`src/rtl/ps_avalon_tx_ari_bridge_if.sv`:
```
// Stream bundle between the SGDMA TX Avalon-ST source and the MTL ARI sink.
// The slave modport is the bridge's view; the master modport is the environment's.
interface ps_avalon_tx_ari_bridge_if #(
  parameter int DATA_W = 32
);
  localparam int BYTES   = DATA_W / 8;
  localparam int EMPTY_W = $clog2(BYTES);

  // Avalon-ST side
  logic [DATA_W-1:0]  st_data;
  logic               st_valid;
  logic               st_ready;
  logic               st_sop;
  logic               st_eop;
  logic [EMPTY_W-1:0] st_empty;

  // MTL ARI side
  logic               ari_val;
  logic               ari_sof;
  logic               ari_eof;
  logic [BYTES-1:0]   ari_be;
  logic [DATA_W-1:0]  ari_data;
  logic               ari_ack;

  modport slave (
    input  st_data, st_valid, st_sop, st_eop, st_empty, ari_ack,
    output st_ready, ari_val, ari_sof, ari_eof, ari_be, ari_data
  );

  modport master (
    output st_data, st_valid, st_sop, st_eop, st_empty, ari_ack,
    input  st_ready, ari_val, ari_sof, ari_eof, ari_be, ari_data
  );
endinterface

```
`src/rtl/ps_avalon_tx_ari_bridge.sv`:
```
// Avalon-ST (SGDMA TX) to GMAC MTL ARI bridge: strips the length header beat,
// forwards payload through one output register and checks payload length.
module ps_avalon_tx_ari_bridge #(
  parameter int DATA_W = 32,
  parameter int LEN_W  = 15,
  parameter int CNT_W  = 16
) (
  input  logic                     i_clk,
  input  logic                     i_rst,
  ps_avalon_tx_ari_bridge_if.slave bus,
  output logic [LEN_W-1:0]         o_ari_frame_len,
  output logic                     o_ari_frame_len_val,
  output logic                     o_len_err,
  output logic [CNT_W-1:0]         o_err_cnt,
  output logic [CNT_W-1:0]         o_drop_cnt
);
  localparam int BYTES   = DATA_W / 8;
  localparam int EMPTY_W = $clog2(BYTES);

  typedef enum logic [1:0] {
    ST_IDLE = 2'd0,
    ST_SOF  = 2'd1,
    ST_DATA = 2'd2
  } state_t;

  state_t state_reg, state_next;

  logic               ari_val_reg;
  logic               ari_sof_reg;
  logic               ari_eof_reg;
  logic [BYTES-1:0]   ari_be_reg;
  logic [DATA_W-1:0]  ari_data_reg;
  logic [LEN_W-1:0]   frame_len_reg;
  logic               frame_len_val_reg;
  logic [LEN_W:0]     byte_cnt_reg;
  logic               len_err_reg;
  logic [CNT_W-1:0]   err_cnt_reg;
  logic [CNT_W-1:0]   drop_cnt_reg;

  logic               ld;
  logic               st_ready;
  logic               accept;
  logic               hdr_acc;
  logic               hdr_only;
  logic               drop_acc;
  logic               pay_acc;
  logic [EMPTY_W-1:0] empty_clamped;
  logic [EMPTY_W:0]   last_bytes;
  logic [EMPTY_W:0]   beat_bytes;
  logic [BYTES-1:0]   be_eop;
  logic [LEN_W+1:0]   cnt_sum;
  logic [LEN_W:0]     cnt_sat;
  logic               len_mismatch;
  logic               err_evt;

  // Output register may take a new beat when empty or when its beat leaves now.
  assign ld       = ~ari_val_reg | bus.ari_ack;
  assign st_ready = ~i_rst & ((state_reg == ST_IDLE) | ld);
  assign accept   = bus.st_valid & st_ready;

  assign hdr_acc  = accept & (state_reg == ST_IDLE) &  bus.st_sop & ~bus.st_eop;
  assign hdr_only = accept & (state_reg == ST_IDLE) &  bus.st_sop &  bus.st_eop;
  assign drop_acc = accept & (state_reg == ST_IDLE) & ~bus.st_sop;
  assign pay_acc  = accept & (state_reg != ST_IDLE);

  // Compare one bit wider so BYTES == 2**EMPTY_W does not wrap to zero.
  assign empty_clamped = ({1'b0, bus.st_empty} >= (EMPTY_W+1)'(BYTES))
                         ? EMPTY_W'(BYTES - 1) : bus.st_empty;
  assign last_bytes    = (EMPTY_W+1)'(BYTES) - {1'b0, empty_clamped};
  assign beat_bytes    = bus.st_eop ? last_bytes : (EMPTY_W+1)'(BYTES);

  generate
    for (genvar gi = 0; gi < BYTES; gi++) begin : g_be
      assign be_eop[gi] = ((EMPTY_W+1)'(gi) < last_bytes);
    end
  endgenerate

  assign cnt_sum      = {1'b0, byte_cnt_reg} + {{(LEN_W+1-EMPTY_W){1'b0}}, beat_bytes};
  assign cnt_sat      = cnt_sum[LEN_W+1] ? {(LEN_W+1){1'b1}} : cnt_sum[LEN_W:0];
  assign len_mismatch = (cnt_sat != {1'b0, frame_len_reg});
  assign err_evt      = hdr_only
                      | (pay_acc & bus.st_sop)
                      | (pay_acc & bus.st_eop & len_mismatch);

  always_ff @(posedge i_clk) begin
    if (i_rst) begin
      state_reg <= ST_IDLE;
    end else begin
      state_reg <= state_next;
    end
  end

  always_comb begin
    state_next = state_reg;
    case (state_reg)
      ST_IDLE: if (hdr_acc) state_next = ST_SOF;
      ST_SOF:  if (pay_acc) state_next = bus.st_eop ? ST_IDLE : ST_DATA;
      ST_DATA: if (pay_acc && bus.st_eop) state_next = ST_IDLE;
      default: state_next = ST_IDLE;
    endcase
  end

  always_ff @(posedge i_clk) begin
    if (i_rst) begin
      ari_val_reg       <= 1'b0;
      ari_sof_reg       <= 1'b0;
      ari_eof_reg       <= 1'b0;
      ari_be_reg        <= '0;
      ari_data_reg      <= '0;
      frame_len_reg     <= '0;
      frame_len_val_reg <= 1'b0;
      byte_cnt_reg      <= '0;
      len_err_reg       <= 1'b0;
      err_cnt_reg       <= '0;
      drop_cnt_reg      <= '0;
    end else begin
      if (ld) begin
        ari_val_reg <= pay_acc;
        if (pay_acc) begin
          ari_data_reg <= bus.st_data;
          ari_sof_reg  <= (state_reg == ST_SOF);
          ari_eof_reg  <= bus.st_eop;
          ari_be_reg   <= bus.st_eop ? be_eop : {BYTES{1'b1}};
        end
      end

      // A new header wins over the SOF completion of the previous frame.
      if (hdr_acc) begin
        frame_len_reg     <= bus.st_data[LEN_W-1:0];
        frame_len_val_reg <= 1'b1;
        byte_cnt_reg      <= '0;
      end else begin
        if (ari_val_reg && bus.ari_ack && ari_sof_reg) begin
          frame_len_val_reg <= 1'b0;
        end
        if (pay_acc) begin
          byte_cnt_reg <= cnt_sat;
        end
      end

      len_err_reg <= err_evt;
      if (err_evt && !(&err_cnt_reg)) begin
        err_cnt_reg <= err_cnt_reg + CNT_W'(1);
      end
      if (drop_acc && !(&drop_cnt_reg)) begin
        drop_cnt_reg <= drop_cnt_reg + CNT_W'(1);
      end
    end
  end

  assign bus.st_ready        = st_ready;
  assign bus.ari_val         = ari_val_reg;
  assign bus.ari_sof         = ari_sof_reg;
  assign bus.ari_eof         = ari_eof_reg;
  assign bus.ari_be          = ari_be_reg;
  assign bus.ari_data        = ari_data_reg;
  assign o_ari_frame_len     = frame_len_reg;
  assign o_ari_frame_len_val = frame_len_val_reg;
  assign o_len_err           = len_err_reg;
  assign o_err_cnt           = err_cnt_reg;
  assign o_drop_cnt          = drop_cnt_reg;
endmodule

```
`src/flat_wrapper.sv`:
```
// flat-port wrapper written by rule: the top's interface ports become plain ports
module ps_avalon_tx_ari_bridge_flat 
#(
  parameter int DATA_W = 32,
  parameter int LEN_W  = 15,
  parameter int CNT_W  = 16
)
  (i_clk, i_rst, o_ari_frame_len, o_ari_frame_len_val, o_len_err, o_err_cnt, o_drop_cnt, bus_st_data, bus_st_valid, bus_st_sop, bus_st_eop, bus_st_empty, bus_ari_ack, bus_st_ready, bus_ari_val, bus_ari_sof, bus_ari_eof, bus_ari_be, bus_ari_data);
  ps_avalon_tx_ari_bridge_if #(.DATA_W(DATA_W)) bus_i ();
  input  logic i_clk;
  input  logic i_rst;
  output logic [LEN_W-1:0] o_ari_frame_len;
  output logic o_ari_frame_len_val;
  output logic o_len_err;
  output logic [CNT_W-1:0] o_err_cnt;
  output logic [CNT_W-1:0] o_drop_cnt;
  input wire logic [$bits(bus_i.st_data)-1:0] bus_st_data;
  input wire logic [$bits(bus_i.st_valid)-1:0] bus_st_valid;
  input wire logic [$bits(bus_i.st_sop)-1:0] bus_st_sop;
  input wire logic [$bits(bus_i.st_eop)-1:0] bus_st_eop;
  input wire logic [$bits(bus_i.st_empty)-1:0] bus_st_empty;
  input wire logic [$bits(bus_i.ari_ack)-1:0] bus_ari_ack;
  output wire logic [$bits(bus_i.st_ready)-1:0] bus_st_ready;
  output wire logic [$bits(bus_i.ari_val)-1:0] bus_ari_val;
  output wire logic [$bits(bus_i.ari_sof)-1:0] bus_ari_sof;
  output wire logic [$bits(bus_i.ari_eof)-1:0] bus_ari_eof;
  output wire logic [$bits(bus_i.ari_be)-1:0] bus_ari_be;
  output wire logic [$bits(bus_i.ari_data)-1:0] bus_ari_data;
  assign bus_i.st_data = bus_st_data;
  assign bus_i.st_valid = bus_st_valid;
  assign bus_i.st_sop = bus_st_sop;
  assign bus_i.st_eop = bus_st_eop;
  assign bus_i.st_empty = bus_st_empty;
  assign bus_i.ari_ack = bus_ari_ack;
  assign bus_st_ready = bus_i.st_ready;
  assign bus_ari_val = bus_i.ari_val;
  assign bus_ari_sof = bus_i.ari_sof;
  assign bus_ari_eof = bus_i.ari_eof;
  assign bus_ari_be = bus_i.ari_be;
  assign bus_ari_data = bus_i.ari_data;
  ps_avalon_tx_ari_bridge #(.DATA_W(DATA_W), .LEN_W(LEN_W), .CNT_W(CNT_W)) u_core (.i_clk(i_clk), .i_rst(i_rst), .bus(bus_i), .o_ari_frame_len(o_ari_frame_len), .o_ari_frame_len_val(o_ari_frame_len_val), .o_len_err(o_len_err), .o_err_cnt(o_err_cnt), .o_drop_cnt(o_drop_cnt));
endmodule
```
`config.mk`:
```
export PLATFORM = asap7
export DESIGN_NAME = ps_avalon_tx_ari_bridge_flat
export DESIGN_NICKNAME = d
export VERILOG_FILES = /design/src/rtl/ps_avalon_tx_ari_bridge_if.sv /design/src/rtl/ps_avalon_tx_ari_bridge.sv /design/src/flat_wrapper.sv
export SDC_FILE = /design/constraint.sdc
export NUM_CORES = 1
export LEC_CHECK = 0
export BUFFER_PORTS_ARGS = -buffer_cell BUFx4_ASAP7_75t_R
export CAP_MARGIN = 15
export CORE_UTILIZATION = 25
export CORNER = BC
export CTS_BUF_LIST = BUFx4_ASAP7_75t_R BUFx8_ASAP7_75t_R BUFx16f_ASAP7_75t_R
export DETAILED_ROUTE_END_ITERATION = 10
export HOLD_SLACK_MARGIN = 3.0
export PLACE_DENSITY_LB_ADDON = 0.1
export SYNTH_ARGS = -nofsm -noshare
export SYNTH_HDL_FRONTEND = slang
export SYNTH_SLANG_ARGS = --single-unit
```
`constraint.sdc`:
```
# times in ps, capacitances in fF
create_clock -name i_clk -period 341 [get_ports i_clk]
set_clock_uncertainty 20 [all_clocks]
set_input_delay 17.05 -clock i_clk [delete_from_list [all_inputs] [get_ports i_clk]]
set_output_delay 17.05 -clock i_clk [all_outputs]
set_load 2 [all_outputs]
```
==> out/qor.tcl, run 1 <==
set qor(cts-buffers-inserted) 9
set qor(initial_util_pct) 25.4
set qor(via_count) 7043
set qor(internal-power_mw) 0.662
set qor(path_clk_slew_ps) 26
set qor(avg_cell_area_syn_sq_um) 0.126
set qor(num-nets-final) 1004
set qor(relative_slew_slack_pct) 66.0
set qor(synth.yosys.seq_area_share_pct) 37.9
set qor(combinationalPowerShare_pct) 15.5
set qor(irDropWorstVdd_mv) 3.50
set qor(drcViolationCount) 0
set qor(initialDrtViolationCount) 176
set qor(cp_max_fo) 8
set qor(routed_length_on_m4_microns) 140
set qor(clkLatencyLatePin_ps) 53
set qor(cts.root.buffer_cell) {BUFx4_ASAP7_75t_R}
set qor(hpwl_detailed_microns) 1670
set qor(layout.cells.most_common) {BUFx2_ASAP7_75t_R}
set qor(setup_viol_count_final) 15
set qor(crit_path_start_kind) {register}
set qor(dieWidth_microns) 20.1
set qor(seq_power_share_pct) 52.7
set qor(route.detailed.wl_per_inst_microns) 2.15
set qor(mostFrequentLayoutCells) {BUFx2_ASAP7_75t_R (153), BUFx4_ASAP7_75t_R (137), INVx1_ASAP7_75t_R (108)}
set qor(synth.yosys.warnings) 1
set qor(setup.worst_path.end_class) {register}
set qor(timing.hold.worst.class) {in2reg}
set qor(post_route_cells_drive_above_1_share_pct) 55.2
set qor(detailedRoute.firstPassIterationCount) 3
set qor(largest_register_ff_count) 32
set qor(placed_cells_incl_taps) 928
set qor(r2r_slack_ps) -23
set qor(syn-num-nets) 690
set qor(fp.dieArea_sq_um) 402
set qor(cellPowerDensity_mw_per_mm2) 8000
set qor(post-route-period-util_pct) 107
set qor(critical_path_arrival_ps) 387
set qor(synth_top_cell_by_area) {DFFHQNx1_ASAP7_75t_R}
set qor(timing_max_transition_violations_final) 0
set qor(fin_total_pwr_mw) 0.912
set qor(drt-m2-wl_microns) 1020
set qor(synth.distinct_cells) 42
set qor(dieHeight_microns) 20.1
set qor(synth_comb_area_leader) {simple AND/OR/NAND/NOR gates}
set qor(n_antenna_cell) 0
set qor(post-route-util_pct) 35.5
set qor(core_sq_um) 321
set qor(setup_tns_ps) -299
set qor(clock.fmax_mhz) 2750
set qor(cts-root-to-sink-buffers) 2
set qor(power.net_switching_mw) 0.249
set qor(synth-xor-area-share_pct) 4.18
set qor(synth_compound_area_share_pct) 21.6
set qor(whs_ps) 6.43
set qor(clockPowerShare_pct) 31.8
set qor(htreeDepth) 3
set qor(synth_simple_gate_area_share_pct) 25.9
set qor(static-leakage-power_nw) 81.7
set qor(crit_required_ps) 364
set qor(ys_ff_latch) 106
set qor(tritoncts) {built}
set qor(crit_type) {reg2reg}
set qor(rr_worst_depth) 13
set qor(area_growth_pct) 39.8
set qor(syn_area_sq_um) 81.6
set qor(min_setup_slack_post_route_ps) -22.9
set qor(grt_util_all_layers_pct) 7.17
set qor(grt-ovfl-total) 0
set qor(synthCells) 649
set qor(switching_share_of_power_pct) 27.3
set qor(detail_route.vias_per_cell) 6.40
set qor(synth_top_cells_by_area) {DFFHQNx1_ASAP7_75t_R (38%), OA211x2_ASAP7_75t_R (10%), INVx1_ASAP7_75t_R (5.8%)}
set qor(worst_hold_path.num_cells) 5
set qor(worstMarginPinSlew_ps) 109
set qor(num-fill-cells) 1597
set qor(final_cells) 1100
set qor(buffer_ports.inserted) 128
set qor(number_of_global_route_vias_before_repair) 6932
set qor(cts.sinks) 106
set qor(period_needed_ps) 364
set qor(m3RoutedLength_microns) 1140
set qor(finalWirelength_microns) 2370
set qor(grt_start_max_net_pins) 50
set qor(rows) 66
set qor(violations) {setup timing}
set qor(status) {complete, but fails checks}
set qor(final-seq-area_sq_um) 30.9
set qor(unrepaired_setup_endpoints_after_global_routing) {yes}
set qor(synthDominantCellAreaShare_pct) 37.9
set qor(hold_violation_total_from_the_final_report) 0
set qor(synth-adder-area-share_pct) 0.411
set qor(footprint_of_the_multi_input_gates_sq_um) 42.7
set qor(top_level_ports) 129
set qor(route.antenna.remaining_nets) 0
set qor(maxCapViolCount) 0
set qor(grt_pass1_wl_microns) 3680
set qor(gp_routability_congestion) 0.554
==> path summary, 6_finish.rpt <==
path	startpoint	endpoint
worst min-delay path	bus_st_data[0]	u_core.bus.ari_data[0]$_SDFFE_PP0P_
worst max-delay path	u_core.byte_cnt_reg[0]$_SDFFE_PP0P_	u_core.o_err_cnt[8]$_SDFFE_PP0P_
worst max register to register	u_core.byte_cnt_reg[0]$_SDFFE_PP0P_	u_core.o_err_cnt[8]$_SDFFE_PP0P_
worst min register to register	u_core.byte_cnt_reg[15]$_SDFFE_PP0P_	u_core.byte_cnt_reg[15]$_SDFFE_PP0P_
==> cell families (layout without fill, tap and decap cells) <==
kind of cell	after synthesis	after routing
fa+ha+maj	2	2
compound gates	150	150
simple gates	225	225
flops	106	106
xor+xnor	21	21
buf+inv	145	464
==> critical path: stages (launching register included) <==
cell and delay, ps:
DFFHQNx1_ASAP7_75t_R 44, NOR2x1_ASAP7_75t_R 16, FAx1_ASAP7_75t_R 29, BUFx3_ASAP7_75t_R 20, XNOR2x2_ASAP7_75t_R 20, XNOR2x2_ASAP7_75t_R 26
XNOR2x2_ASAP7_75t_R 20, AO32x1_ASAP7_75t_R 21, AOI22x1_ASAP7_75t_R 8, OR5x1_ASAP7_75t_R 32, OR4x1_ASAP7_75t_R 36, BUFx6f_ASAP7_75t_R 20
NAND2x2_ASAP7_75t_R 16, OA211x2_ASAP7_75t_R 23
==> Yosys cell counts (all sizes together) <==
library cell and n:
INV 108, DFFHQN 106, OA211 72, NAND2 42
OR2 38, BUF 37, AND3 32, OR3 32
AO21 23, OR4 22, AND2 19, XNOR2 18
OA21 16, NOR2 13, OAI21 13, AND4 9
AOI211 7, AOI21 7, OR5 7, AND5 6
NOR3 4, AO32 3, XOR2 3, AO31 2
OA33 2, AO211 1, AO221 1, AO22 1
AOI22 1, FA 1, MAJ 1, NAND3 1
OA221 1
==> per-layer routing <==
metal | GRT usage (%) | part of all wire (%) | vias up
M4 | 1.83 | 5.9 | 63
M5 | 1.60 | 2.7 | 0
M1 | - | - | 2847
M2 | 16.5 | 43 | 3834
M7 | 0 | 0 | -
M6 | 0 | 0 | 0
M3 | 14.7 | 48 | 299
==> metrics by stage <==
step,area [sq um],setup WS (ps)
after floorplan,81.7,-18.7
after global placement,101,-43.2
after detailed placement,101,-44.6
after CTS,114,-22.2
after global routing,114,-33.1
final,114,-22.9
==> final cells by class <==
| class | instances | area share, % |
|---|---|---|
| multi-input cells | 398 | 37.4 |
| flip-flops and latches | 106 | 27.1 |
| repair buffers | 340 | 26.2 |
| inverters | 108 | 4.14 |
| well taps | 132 | 3.38 |
| clock buffers | 11 | 1.11 |
| clock inverters | 5 | 0.665 |
==> what timing repair did <==
item,in CTS,in global routing
pin swaps,2,6
cloned,2,0
hold endpoints to repair,64,2
hold buffers,150,2
setup endpoints to repair,15,17
resized for setup,2,0
setup buffers,2,0
==> power groups by stage <==
| stage | Sequential (mW) | Combinational (mW) | Clock (mW) |
|---|---|---|---|
| floorplan | 0.499 | 0.0662 | 0 |
| global placement | 0.500 | 0.108 | 0 |
| detailed placement | 0.500 | 0.108 | 0 |
| CTS | 0.481 | 0.141 | 0.301 |
| global route | 0.482 | 0.148 | 0.312 |
| finish | 0.481 | 0.141 | 0.290 |
Power figures use the tool's default switching activity.
==> run 2: changes to the inputs <==
--- a/config.mk
+++ b/config.mk
@@ -7,7 +7,7 @@
 export LEC_CHECK = 0
 export BUFFER_PORTS_ARGS = -buffer_cell BUFx4_ASAP7_75t_R
 export CAP_MARGIN = 15
-export CORE_UTILIZATION = 25
+export CORE_UTILIZATION = 51
 export CORNER = BC
 export CTS_BUF_LIST = BUFx4_ASAP7_75t_R BUFx8_ASAP7_75t_R BUFx16f_ASAP7_75t_R
 export DETAILED_ROUTE_END_ITERATION = 10
==> run 2 against run 1 <==
  * The flow still finishes with violations (setup timing)
  * Worst hold slack worse by 1.0 ps
  * Clock power rose by 9.0%
  * Final area down 2.3%
==> out/qor.tcl, run 2 (synthesis results as in run 1) <==
set qor(status) {complete, but fails checks}
set qor(violations) {setup timing}
set qor(relative_slew_slack_pct) 60.7
set qor(irDropWorstVdd_mv) 2.98
set qor(htreeDepth) 3
set qor(via_count) 7183
set qor(unrepaired_setup_endpoints_after_global_routing) {yes}
set qor(path_delay_family) {simple AND/OR/NAND/NOR gates}
set qor(drt-m2-wl_microns) 747
set qor(seq_power_share_pct) 51.6
set qor(fp.dieArea_sq_um) 215
set qor(detailedRoute.firstPassIterationCount) 4
set qor(timing_max_transition_violations_final) 0
set qor(buffer_ports.inserted) 128
set qor(crit_path_start_kind) {register}
set qor(cts.root.buffer_cell) {BUFx4_ASAP7_75t_R}
set qor(rows) 46
set qor(combinationalPowerShare_pct) 14.5
set qor(setup.worst_path.end_class) {register}
set qor(core_sq_um) 156
set qor(timing.critical_path.slowest_cell_delay_ps) 43
set qor(initial_util_pct) 52.2
set qor(clkLatencyLatePin_ps) 52
set qor(dieHeight_microns) 14.6
set qor(drcViolationCount) 0
set qor(dieWidth_microns) 14.6
set qor(post_route_cells_drive_above_1_share_pct) 54.1
set qor(footprint_of_the_multi_input_gates_sq_um) 42.7
set qor(critical_path.slowest_cell) {DFFHQNx1_ASAP7_75t_R}
set qor(internal-power_mw) 0.685
set qor(hold_violation_total_from_the_final_report) 0
set qor(grt_pass1_wl_microns) 3230
set qor(tritoncts) {built}
set qor(gp_routability_congestion) 0.576
set qor(mostFrequentLayoutCells) {BUFx4_ASAP7_75t_R (137), BUFx2_ASAP7_75t_R (137), INVx1_ASAP7_75t_R (107)}
set qor(crit_type) {reg2reg}
set qor(num-nets-final) 979
set qor(rr_worst_depth) 13
set qor(static-leakage-power_nw) 79.4
set qor(n_antenna_cell) 0
set qor(final-seq-area_sq_um) 30.9
set qor(setup_tns_ps) -136
set qor(hpwl_detailed_microns) 1430
set qor(route.antenna.remaining_nets) 0
set qor(cts-root-to-sink-buffers) 2
set qor(cts.sinks) 106
set qor(min_setup_slack_post_route_ps) -12.5
set qor(cts-buffers-inserted) 9
set qor(detailedPlace.worstSlack_ps) -34.1
set qor(grt-ovfl-total) 0
set qor(route.detailed.wl_per_inst_microns) 1.99
set qor(critical_path_arrival_ps) 377
set qor(setup_viol_count_final) 14
set qor(worst_reg2reg_path_startpoint) {u_core.byte_cnt_reg[0]$_SDFFE_PP0P_}
set qor(cellPowerDensity_mw_per_mm2) 8360
set qor(detailed_place.area_sq_um) 98.3
set qor(timing.hold.worst.class) {in2reg}
set qor(switching_share_of_power_pct) 26.4
set qor(clock.fmax_mhz) 2830
set qor(largest_register_ff_count) 32
set qor(power.net_switching_mw) 0.246
set qor(timing.critical_path.cells) {NOR2x1 -> FAx1 -> OA221x2 -> OR5x1 -> BUFx3 -> NOR3x1 -> OA33x2 -> AND4x1 -> NAND3x1 -> OR4x1 -> BUFx6f -> NAND2x2 -> OA211x2}
set qor(worstMarginPinSlew_ps) 126
set qor(num-fill-cells) 768
set qor(cp_max_fo) 10
set qor(top_level_ports) 129
set qor(post-route-period-util_pct) 104
set qor(detail_route.vias_per_cell) 6.94
set qor(crit_required_ps) 365
set qor(grt_start_max_net_pins) 37
set qor(number_of_global_route_vias_before_repair) 6726
set qor(reg2reg_capture_point) {u_core.o_err_cnt[3]$_SDFFE_PP0P_}
set qor(cp.depth) 13
set qor(clockPowerShare_pct) 33.9
set qor(routed_length_on_m4_microns) 200
set qor(path_clk_slew_ps) 26
set qor(maxCapViolCount) 0
set qor(finalWirelength_microns) 2060
set qor(m3RoutedLength_microns) 1060
set qor(fin_total_pwr_mw) 0.931
set qor(crit_buf_inv) 2
set qor(grt_util_all_layers_pct) 11.6
set qor(timing.critical_path.to) {u_core.o_err_cnt[3]$_SDFFE_PP0P_}
set qor(final_design_area_no_fill_sq_um) 111
set qor(area_growth_pct) 36.5
set qor(initialDrtViolationCount) 122
set qor(period_needed_ps) 353
set qor(crit_start) {u_core.byte_cnt_reg[0]$_SDFFE_PP0P_}
set qor(r2r_slack_ps) -12
## run 2: repair_timing
item / in CTS / in global routing
gates resized for setup: 2 / 0
hold endpoints to repair: 64 / 4
pin swaps: 2 / 3
gates cloned: 1 / 0
hold buffers: 133 / 4
setup buffers: 1 / 1
endpoints found under the setup margin: 14 / 15
## run 2: worst reg2reg max path, delay by kind of cell (launching register included)
family	cells	stage delay (ps)
buf+inv	2	39
simple gates	7	146
flops	1	43
compound gates	3	73
fa+ha+maj	1	24
## run 2: power groups by stage
stage / Sequential (mW) / Combinational, mW / Clock (mW)
after floorplan: 0.499 / 0.0662 / 0
after global placement: 0.500 / 0.103 / 0
after detailed placement: 0.500 / 0.104 / 0
after CTS: 0.480 / 0.133 / 0.315
after global routing: 0.481 / 0.140 / 0.330
final: 0.481 / 0.135 / 0.316
## run 2: area by class of cell
| class | instances | area share, % |
|---|---|---|
| multi-input combinational | 398 | 38.3 |
| sequential | 106 | 27.8 |
| timing repair buffer | 315 | 24.8 |
| inverter | 108 | 4.26 |
| tap | 92 | 2.41 |
| clock buffer | 11 | 1.40 |
| clock inverter | 5 | 1.07 |
## run 2: routing by layer
| metal | vias up | part of all wire, % | track usage, % |
|---|---|---|---|
| M4 | 73 | 9.7 | 2.61 |
| M7 | - | 0 | 0 |
| M6 | 0 | 0 | 0 |
| M5 | 0 | 2.7 | 2.83 |
| M3 | 472 | 51 | 25.2 |
| M1 | 2797 | - | - |
| M2 | 3841 | 36 | 25.5 |
## run 2: worst min-delay path by stage
stage / from / to / slack, ps / cells past startpoint
6_report: bus_st_data[23] / u_core.bus.ari_data[23]$_SDFFE_PP0P_ / 5 / 5
2_1_floorplan: bus_ari_ack / u_core.o_ari_frame_len_val$_SDFFE_PP0P_ / 7 / 2
3_5_place_dp: i_rst / u_core.o_ari_frame_len_val$_SDFFE_PP0P_ / 19 / 2
5_1_grt: bus_st_data[24] / u_core.bus.ari_data[24]$_SDFFE_PP0P_ / 3 / 5
3_3_place_gp: i_rst / u_core.o_ari_frame_len_val$_SDFFE_PP0P_ / 18 / 2
4_1_cts: bus_st_data[30] / u_core.bus.ari_data[30]$_SDFFE_PP0P_ / 4 / 5
## run 2: metrics by stage
step                      hold WS [ps]  instances  util [%]
final                             5.42       1035      71.3
after global routing              3.10       1035      71.3
after CTS                         3.70       1030      71.0
after detailed placement          18.7        879      62.9
after global placement            18.2        879      62.9
after floorplan                   6.99        649         -
==> run 3: changes to the inputs <==
--- a/config.mk
+++ b/config.mk
@@ -9,9 +9,9 @@
 export CAP_MARGIN = 15
 export CORE_UTILIZATION = 51
 export CORNER = BC
-export CTS_BUF_LIST = BUFx4_ASAP7_75t_R BUFx8_ASAP7_75t_R BUFx16f_ASAP7_75t_R
 export DETAILED_ROUTE_END_ITERATION = 10
 export HOLD_SLACK_MARGIN = 3.0
+export MAX_ROUTING_LAYER = M5
 export PLACE_DENSITY_LB_ADDON = 0.1
 export SYNTH_ARGS = -nofsm -noshare
 export SYNTH_HDL_FRONTEND = slang
==> run 3 against run 2 <==
  * The flow still finishes with violations (setup timing)
  * Largest power group unchanged
  * Maximum frequency increased by 0.73%
  * Sequential share of layout area increased by 0.41 points
  * Critical path type unchanged
  * Final cell count decreased by 0.77%
==> out/qor.tcl, run 3 (synthesis results as in run 1) <==
set qor(status) {complete, but fails checks}
set qor(violations) {setup timing}
set qor(tritoncts) {built}
set qor(top_level_ports) 129
set qor(internal-power_mw) 0.663
set qor(setup_tns_ps) -103
set qor(cp_max_fo) 9
set qor(crit_type) {reg2reg}
set qor(switching_share_of_power_pct) 25.2
set qor(finalWirelength_microns) 2070
set qor(static-leakage-power_nw) 78.6
set qor(largest_register_ff_count) 32
set qor(clock.fmax_mhz) 2850
set qor(detail_route.vias_per_cell) 6.92
set qor(number_of_global_route_vias_before_repair) 6760
set qor(crit_path_start_kind) {register}
set qor(cts-root-to-sink-buffers) 2
set qor(post-route-period-util_pct) 103
set qor(timing.hold.worst.class) {in2reg}
set qor(path_clk_slew_ps) 23
set qor(unrepaired_setup_endpoints_after_global_routing) {yes}
set qor(n_antenna_cell) 0
set qor(post-route-util_pct) 70.2
set qor(area_growth_pct) 34.5
set qor(post_route_cells_drive_above_1_share_pct) 53.6
set qor(setup.worst_path.end_class) {register}
set qor(drcViolationCount) 0
set qor(grt_start_max_net_pins) 37
set qor(via_count) 7110
set qor(hold-path-endpoint) {u_core.state_reg[1]$_SDFFE_PP0P_}
set qor(clockPowerShare_pct) 30.7
set qor(mostFrequentLayoutCells) {BUFx4_ASAP7_75t_R (137), BUFx2_ASAP7_75t_R (132), INVx1_ASAP7_75t_R (108)}
set qor(timing.hold.worst.start) {bus_st_eop}
set qor(combinationalPowerShare_pct) 15.0
set qor(buffer_ports.inserted) 128
set qor(dieHeight_microns) 14.6
set qor(worstMarginPinSlew_ps) 125
set qor(gp_routability_congestion) 0.639
set qor(period_needed_ps) 351
set qor(cts.root.buffer_cell) {BUFx4_ASAP7_75t_R}
set qor(initialDrtViolationCount) 157
set qor(core_sq_um) 156
set qor(worst_reg2reg_path_startpoint) {u_core.byte_cnt_reg[0]$_SDFFE_PP0P_}
set qor(seq_power_share_pct) 54.3
set qor(power.net_switching_mw) 0.223
set qor(htreeDepth) 3
set qor(r2r_slack_ps) -10
set qor(timing_max_transition_violations_final) 0
set qor(hpwl_detailed_microns) 1440
set qor(clkLatencyLatePin_ps) 50
set qor(final-seq-area_sq_um) 30.9
set qor(cellPowerDensity_mw_per_mm2) 8070
set qor(min_setup_slack_post_route_ps) -9.90
set qor(detailedPlace.worstSlack_ps) -34.4
set qor(setup_viol_count_final) 14
set qor(layout.cells.most_common) {BUFx4_ASAP7_75t_R}
set qor(grt_pass1_wl_microns) 3260
set qor(fp.dieArea_sq_um) 215
set qor(rr_worst_depth) 13
set qor(critical_path_arrival_ps) 373
set qor(num-nets-final) 971
set qor(detailedRoute.firstPassIterationCount) 4
set qor(dieWidth_microns) 14.6
set qor(initial_util_pct) 52.2
set qor(route.antenna.remaining_nets) 0
set qor(relative_slew_slack_pct) 60.8
set qor(irDropWorstVdd_mv) 2.76
set qor(num-fill-cells) 792
set qor(rows) 46
set qor(maxCapViolCount) 0
set qor(grt_util_all_layers_pct) 15.3
set qor(hold_violation_total_from_the_final_report) 0
set qor(reg2reg_capture_point) {u_core.o_err_cnt[5]$_SDFFE_PP0P_}
set qor(cts.sinks) 106
set qor(fin_total_pwr_mw) 0.885
set qor(worst_hold_path.num_cells) 5
set qor(grt-ovfl-total) 0
set qor(cts-buffers-inserted) 9
set qor(route.detailed.wl_per_inst_microns) 2.01
set qor(crit_required_ps) 363
set qor(footprint_of_the_multi_input_gates_sq_um) 42.7
## run 3: critical path, stage by stage, from the launching register on
cell                  delay (ps)
DFFHQNx1_ASAP7_75t_R          43
NOR2x1_ASAP7_75t_R            15
FAx1_ASAP7_75t_R              25
OA221x2_ASAP7_75t_R           30
OR5x1_ASAP7_75t_R             32
BUFx3_ASAP7_75t_R             19
OA21x2_ASAP7_75t_R            19
OA33x2_ASAP7_75t_R            29
AND4x1_ASAP7_75t_R            17
NAND3x1_ASAP7_75t_R           14
OR4x1_ASAP7_75t_R             19
BUFx3_ASAP7_75t_R             23
AO31x2_ASAP7_75t_R            18
OA211x2_ASAP7_75t_R           19
## run 3: per-layer routing
metal	share of wire [%]	global-route usage (%)	wire length, microns	vias up
M7	0	-	0	-
M6	0	-	0	0
M5	3.8	3.61	79	0
M4	8.9	2.62	184	88
M3	49	24.6	1020	433
M2	38	26.2	782	3809
M1	-	-	-	2780
## run 3: per-stage QoR
stage | area, sq um | hold slack, ps | cells
floorplan | 81.7 | 6.99 | 649
global placement | 98.3 | 18.2 | 879
detailed placement | 98.3 | 18.4 | 879
CTS | 110 | 3.43 | 1026
global route | 110 | 3.88 | 1027
finish | 110 | 5.10 | 1027
## run 3: cell type report
class                      count  share of cell area (%)
clock buffer                  14                    1.40
clock inverter                 2                   0.199
inverter                     108                    4.31
multi-input combinational    398                    38.9
sequential                   106                    28.2
tap                           92                    2.44
timing repair buffer         307                    24.6
## run 3: how the worst max path moves through the flow
stage                                                    to  cells after the start                                start
after floorplan           u_core.o_err_cnt[10]$_SDFFE_PP0P_                     13  u_core.byte_cnt_reg[0]$_SDFFE_PP0P_
after global placement     u_core.o_err_cnt[3]$_SDFFE_PP0P_                     14                      bus_st_empty[1]
after detailed placement  u_core.o_err_cnt[10]$_SDFFE_PP0P_                     14                      bus_st_empty[1]
after CTS                  u_core.o_err_cnt[3]$_SDFFE_PP0P_                     12  u_core.byte_cnt_reg[0]$_SDFFE_PP0P_
after global routing       u_core.o_err_cnt[4]$_SDFFE_PP0P_                     13  u_core.byte_cnt_reg[0]$_SDFFE_PP0P_
final                      u_core.o_err_cnt[5]$_SDFFE_PP0P_                     13  u_core.byte_cnt_reg[0]$_SDFFE_PP0P_
## run 3: timing repair
| action | CTS | global route |
|---|---|---|
| hold buffers | 130 | 0 |
| gates resized for setup | 0 | 1 |
| endpoints found under the setup margin | 14 | 15 |
| endpoints found under the hold margin | 64 | 0 |
| pin swaps | 5 | 1 |
| cloned | 0 | 1 |
| setup buffers | 1 | 0 |
## run 3: power groups by stage
stage                     sequential, mW  combinational [mW]  clock (mW)
after floorplan                    0.499              0.0662           0
after global placement             0.500               0.103           0
after detailed placement           0.500               0.104           0
after CTS                          0.480               0.131       0.273
after global routing               0.481               0.138       0.285
final                              0.480               0.133       0.272
